--- src/rtl/apb_slave_mem_pkg.sv ---
// Shared types and helpers for the APB3 register-file completer apb_slave_mem.
// The optional error path is controlled by the APB_SLAVE_MEM_ERR_EN macro in the top.
package apb_slave_mem_pkg;

   localparam int WAIT_CNT_W = 4;
   localparam int DATA_W     = 32;

   typedef enum logic [1:0] {
      IDLE = 2'd0,
      WAIT = 2'd1,
      DONE = 2'd2
   } state_t;

   typedef struct packed {
      logic [DATA_W-1:0] rdata;
      logic              slverr;
   } resp_t;

   // Misaligned byte address or beyond the last implemented word.
   function automatic logic addr_is_err(input logic [31:0] addr, input int unsigned depth);
      return (addr[1:0] != 2'b00) || (addr >= 32'(depth * 4));
   endfunction

endpackage

--- src/rtl/apb_slave_mem_regfile.sv ---
// DEPTH x DATA_WIDTH word array: one write port, one registered read port, synchronous clear.
// Read data is zero on every edge where no read is requested.
module apb_slave_mem_regfile #(
   parameter int DEPTH      = 64,
   parameter int DATA_WIDTH = 32,
   parameter int IDX_W      = $clog2(DEPTH)
) (
   input  logic                  clk,
   input  logic                  rst_n,
   input  logic                  we,
   input  logic [IDX_W-1:0]      waddr,
   input  logic [DATA_WIDTH-1:0] wdata,
   input  logic                  re,
   input  logic [IDX_W-1:0]      raddr,
   output logic [DATA_WIDTH-1:0] rdata
);

   logic [DATA_WIDTH-1:0] mem [DEPTH];

   always_ff @(posedge clk) begin
      if (!rst_n) begin
         for (int i = 0; i < DEPTH; i++) begin
            mem[i] <= '0;
         end
         rdata <= '0;
      end else begin
         if (we) begin
            mem[waddr] <= wdata;
         end
         rdata <= re ? mem[raddr] : '0;
      end
   end

endmodule

--- src/rtl/apb_slave_mem.sv ---
// APB3 completer with a word-addressed register file and fixed wait-state insertion.
// Define APB_SLAVE_MEM_ERR_EN to raise PSLVERR on misaligned / out-of-range addresses.
module apb_slave_mem
   import apb_slave_mem_pkg::*;
#(
   parameter int ADDR_WIDTH  = 8,
   parameter int DATA_WIDTH  = 32,
   parameter int DEPTH       = 64,
   parameter int WAIT_CYCLES = 0
) (
   input  logic                  PCLK,
   input  logic                  PRESETn,
   input  logic                  PSEL,
   input  logic                  PENABLE,
   input  logic                  PWRITE,
   input  logic [ADDR_WIDTH-1:0] PADDR,
   input  logic [DATA_WIDTH-1:0] PWDATA,
   output logic [DATA_WIDTH-1:0] PRDATA,
   output logic                  PREADY,
   output logic                  PSLVERR
);

   localparam int IDX_W = $clog2(DEPTH);

   state_t                  state;
   logic [WAIT_CNT_W-1:0]   cnt;
   logic [ADDR_WIDTH-1:0]   addr_q;
   logic                    write_q;
   logic [DATA_WIDTH-1:0]   wdata_q;
   logic                    ready_q;
   logic                    slverr_q;
   logic                    setup;
   logic                    complete;
   logic                    err;
   logic                    we;
   logic                    re;
   logic [IDX_W-1:0]        idx;
   logic [DATA_WIDTH-1:0]   rf_rdata;
   resp_t                   resp;

   assign setup    = PSEL && !PENABLE;
   assign complete = (state == WAIT) && PSEL && PENABLE && (cnt == '0);
   assign idx      = addr_q[IDX_W+1:2];

`ifdef APB_SLAVE_MEM_ERR_EN
   assign err = addr_is_err(32'(addr_q), DEPTH);
`else
   // Without error checking the low and high address bits are simply dropped.
   logic unused_addr_bits;
   assign unused_addr_bits = ^addr_q;
   assign err = 1'b0;
`endif

   assign we = complete && write_q && !err;
   assign re = complete && !write_q && !err;

   always_ff @(posedge PCLK) begin
      if (!PRESETn) begin
         state    <= IDLE;
         cnt      <= '0;
         addr_q   <= '0;
         write_q  <= 1'b0;
         wdata_q  <= '0;
         ready_q  <= 1'b0;
         slverr_q <= 1'b0;
      end else begin
         ready_q  <= 1'b0;
         slverr_q <= 1'b0;
         // A setup phase is captured from every state; only the next-state choice differs.
         if (setup) begin
            addr_q  <= PADDR;
            write_q <= PWRITE;
            wdata_q <= PWDATA;
            cnt     <= WAIT_CNT_W'(WAIT_CYCLES);
         end
         case (state)
            IDLE: begin
               if (setup) state <= WAIT;
            end
            WAIT: begin
               if (!PSEL) begin
                  state <= IDLE;
               end else if (PENABLE) begin
                  if (cnt != '0) begin
                     cnt <= cnt - 1'b1;
                  end else begin
                     ready_q  <= 1'b1;
                     slverr_q <= err;
                     state    <= DONE;
                  end
               end
            end
            DONE: begin
               state <= setup ? WAIT : IDLE;
            end
            default: state <= IDLE;
         endcase
      end
   end

   apb_slave_mem_regfile #(
      .DEPTH      (DEPTH),
      .DATA_WIDTH (DATA_WIDTH),
      .IDX_W      (IDX_W)
   ) u_regfile (
      .clk   (PCLK),
      .rst_n (PRESETn),
      .we    (we),
      .waddr (idx),
      .wdata (wdata_q),
      .re    (re),
      .raddr (idx),
      .rdata (rf_rdata)
   );

   assign resp    = '{rdata: rf_rdata, slverr: slverr_q};
   assign PRDATA  = resp.rdata;
   assign PSLVERR = resp.slverr;
   assign PREADY  = ready_q;

endmodule
--- config.mk ---
export PLATFORM = asap7
export DESIGN_NAME = apb_slave_mem
export DESIGN_NICKNAME = d
export VERILOG_FILES = /design/src/rtl/apb_slave_mem_pkg.sv /design/src/rtl/apb_slave_mem_regfile.sv /design/src/rtl/apb_slave_mem.sv
export SDC_FILE = /design/constraint.sdc
export NUM_CORES = 2
export LEC_CHECK = 0
export BUFFER_PORTS_ARGS = -buffer_cell BUFx4_ASAP7_75t_R
export CAP_MARGIN = 10
export CORE_ASPECT_RATIO = 0.7
export CORE_MARGIN = 1.5
export CORE_UTILIZATION = 63
export CORNER = WC
export CTS_CLUSTER_SIZE = 16
export DETAILED_ROUTE_END_ITERATION = 10
export PLACE_DENSITY = 0.94
export SETUP_SLACK_MARGIN = 40.0
export SYNTH_ARGS = -nofsm -noshare
export SYNTH_HDL_FRONTEND = slang
export SYNTH_SLANG_ARGS = --single-unit
--- constraint.sdc ---
# times in ps, capacitances in fF
create_clock -name PCLK -period 660 [get_ports PCLK]
set_input_delay 99 -clock PCLK [delete_from_list [all_inputs] [get_ports PCLK]]
set_output_delay 99 -clock PCLK [all_outputs]
set_load 5 [all_outputs]
==> impl_metrics.toml <==
[outcome]
result_of_the_run = "finished with violations"
violations = "slew limit"

[critical_path]
r2r_slack_ps = 31
setup.worst_path.start_class = "flip-flop"
largest_fanout_of_any_net_on_the_critical_path = 58
worstPathArrival_ps = 761
path_class = "reg -> reg"
endpoint_kind = "flip-flop"
critical_path_required_time_ps = 792

[synth]
postSynthRegisterBits = 2126
synth_top_area_share_pct = 43.2
synth_warnings = 1
area_of_the_mapped_netlist_um2 = 1430
most_used_standard_cell_by_instance_count_after_synthesis = "OR3x1_ASAP7_75t_R"
sequential_cell_area_fraction_in_the_yosys_report_pct = 43.2
synth_top_flop_cell = "DFFHQNx1_ASAP7_75t_R"
postSynthNetCount = 9899
post-synth-top-area-cell = "DFFHQNx1_ASAP7_75t_R"
synth_top_cells_by_count = "2359 x OR3x1_ASAP7_75t_R, 2126 x DFFHQNx1_ASAP7_75t_R, 2048 x OAI21x1_ASAP7_75t_R, 969 x BUFx2_ASAP7_75t_R, 570 x OA22x2_ASAP7_75t_R"
synth_cell_type_count = 39
async_flop_share_pct = 0
synthesis.instances = 9854
post_synth_main_area_contributors = "DFFHQNx1_ASAP7_75t_R 43%, OAI21x1_ASAP7_75t_R 17%, OR3x1_ASAP7_75t_R 14%, OA22x2_ASAP7_75t_R 5.8%, BUFx2_ASAP7_75t_R 4.9%"
postSynthAreaPerCell_um2 = 0.145

[sta]
worst_hold_slack_ps = 20.1
unrepaired_setup_endpoints_after_global_routing = "yes"
setup_violations = 0
worst_slew_pin_slew_ps = 349
min_period_over_period_pct = 95.4
finalClockSkew_ps = 21.0
timing.final.crit_period_ps = 629
fmax_mhz = 1590
setup_total_negative_slack_ps = 0
timing.slew.headroom_pct = -8.92
final-max-slew-violation-count = 55
total_count_of_hold_check_failures_in_the_final_report = 0

[cts]
tritoncts = "built"
ctsRootBufferMaster = "BUFx16f_ASAP7_75t_R"
ctsHtreeMaxLevel = 4
numCtsBuffers = 159
tritoncts_num_sinks = 2126
clkLatencyLatePin_ps = 170
cts.reportedPaths.clkPinSlew_ps = 19
cts.path.max_buffers = 4

[finish]
antenna_cells = 0
instances_no_fill = 9721
drive_gt1_share_pct = 21.3
area.growth.synth_to_final_pct = 1.71
layout.nets = 9296

[die]
die_width_um = 60.0
start_util_pct = 63.4
core_area_um2 = 2260
dieHeight_um = 42.9
io_pins = 79
placement_rows = 147
full_die_area_um2 = 2570

[pwr]
ir_drop_mv = 2.98
static-leakage-power_nw = 20400
power.total_mw = 6.35
power_density_nw_per_um2 = 4360

[detailed_routing]
dr_total_vias = 105000
firstDrtPassIters = 6
detail_route.drc_violations = 0
antenna_left = 0
detail_route.iter0.violations = 3460
via_per_inst = 10.8
postRouteWirelength_um = 40300
routed_wire_length_per_instance_um = 4.14

[global_routing]
grt_pass1_vias = 91200
grt_remaining_overflow = 0
grt_max_degree = 92
global_route_wire_length_before_repair_um = 57200
globalRouteTotalUtil_pct = 17.8

[flow_run]
maxCapViolations = 0

[placed_design]
place_inst = 9484
final_gp_congestion = 0.656
detailedPlacementHpwl_um = 25300
numPortBuffers = 75

[worst_hold_path]
worstHoldPathType = "in -> reg"
repair_timing:
action / in CTS / in global routing
endpoints found under the hold margin: 43 / 0
hold buffers: 40 / 0
endpoints found under the setup margin: 67 / 312
setup buffers: 0 / 8
gates resized for setup: 5 / 30
gates cloned: 0 / 1
registers in the layout (all words and copies together) (netlist names):
signal,count
PREADY,1
state,2
write_q,1
u_regfile.mem,2048
addr_q,6
wdata_q,32
cnt,4
u_regfile.rdata,32
logic make-up after synthesis:
family	after synthesis	synth area share, %
flops	2126	43.2
compound gates	3218	28.7
simple gates	3107	19.6
other cells	1	0.00305
buf+inv	1402	8.46
cells in the final DEF, fill, tap and decap left out, types with 6 or more instances in the layout:
cell type                n
AND2x2_ASAP7_75t_R      26
AND3x1_ASAP7_75t_R     113
NAND2x1_ASAP7_75t_R     63
AND4x1_ASAP7_75t_R     123
AND3x4_ASAP7_75t_R      21
BUFx5_ASAP7_75t_R       66
AO31x2_ASAP7_75t_R     150
OAI21x1_ASAP7_75t_R   2048
BUFx4_ASAP7_75t_R       78
DFFHQNx3_ASAP7_75t_R    35
AO21x1_ASAP7_75t_R      99
OR2x2_ASAP7_75t_R      121
BUFx6f_ASAP7_75t_R     118
BUFx2_ASAP7_75t_R      199
BUFx3_ASAP7_75t_R      126
OAI22x1_ASAP7_75t_R     40
OR4x1_ASAP7_75t_R      264
DFFHQNx1_ASAP7_75t_R  2091
OA222x2_ASAP7_75t_R     60
OA211x2_ASAP7_75t_R    205
INVx1_ASAP7_75t_R       62
NOR2x1_ASAP7_75t_R       6
BUFx16f_ASAP7_75t_R     17
BUFx24_ASAP7_75t_R     143
OR3x1_ASAP7_75t_R     2356
OA22x2_ASAP7_75t_R     570
AOI21x1_ASAP7_75t_R     30
final cells by class:
| cell class | instances | area, um2 |
|---|---|---|
| tap | 443 | 12.9 |
| clock buffer | 183 | 69.7 |
| fill | 8336 | 803 |
| multi-input combinational | 6326 | 692 |
| timing repair buffer | 571 | 57.7 |
| inverter | 66 | 3.13 |
| sequential | 2126 | 621 |
| tie | 1 | 0.0437 |
| clock inverter | 5 | 1.12 |
critical path: stages (launching register included):
cell and delay (ps):
DFFHQNx3_ASAP7_75t_R 131, BUFx3_ASAP7_75t_R 55, OR2x2_ASAP7_75t_R 72, BUFx10_ASAP7_75t_R 69, OA22x2_ASAP7_75t_R 63, OA222x2_ASAP7_75t_R 63
AO21x1_ASAP7_75t_R 42, AND4x1_ASAP7_75t_R 45, AOI21x1_ASAP7_75t_R 25
metrics by stage:
stage | cell area (um2) | util [%] | setup slack [ps]
2_1_floorplan | 1430 | - | 171
3_3_place_gp | 1380 | 61.2 | 45.0
3_5_place_dp | 1380 | 61.2 | 41.9
4_1_cts | 1460 | 64.4 | 38.8
5_1_grt | 1460 | 64.5 | 32.5
6_report | 1460 | 64.5 | 30.6
power breakdown:
| group | total [mW] | switching [mW] | internal (mW) |
|---|---|---|---|
| Sequential | 3.06 | 0.0362 | 3.02 |
| Clock | 2.96 | 1.08 | 1.88 |
| Combinational | 0.324 | 0.255 | 0.0559 |
| Total | 6.35 | 1.37 | 4.96 |
routing by layer:
metal	track usage (%)	vias up	wire length (um)
M2	37.6	55400	10300
M3	32.6	13100	17800
M6	0.665	2	282
M1	-	34600	-
M5	4.01	147	1510
M4	13.4	1422	10400
M7	0.00854	-	2
path summary, 6_finish.rpt:
check / end / depth (start not counted) / start
hold / removal: wdata_q[1]$_SDFFE_PN0P_ / 3 / PWDATA[1]
setup / recovery: u_regfile.rdata[20]$_SDFF_PN0_ / 8 / addr_q[3]$_SDFFE_PN0P_
setup reg to reg: u_regfile.rdata[20]$_SDFF_PN0_ / 8 / addr_q[3]$_SDFFE_PN0P_
hold reg to reg: u_regfile.mem[44][5]$_SDFFCE_PN0P_ / 2 / u_regfile.mem[44][5]$_SDFFCE_PN0P_
(Power assumes the default switching activity.)
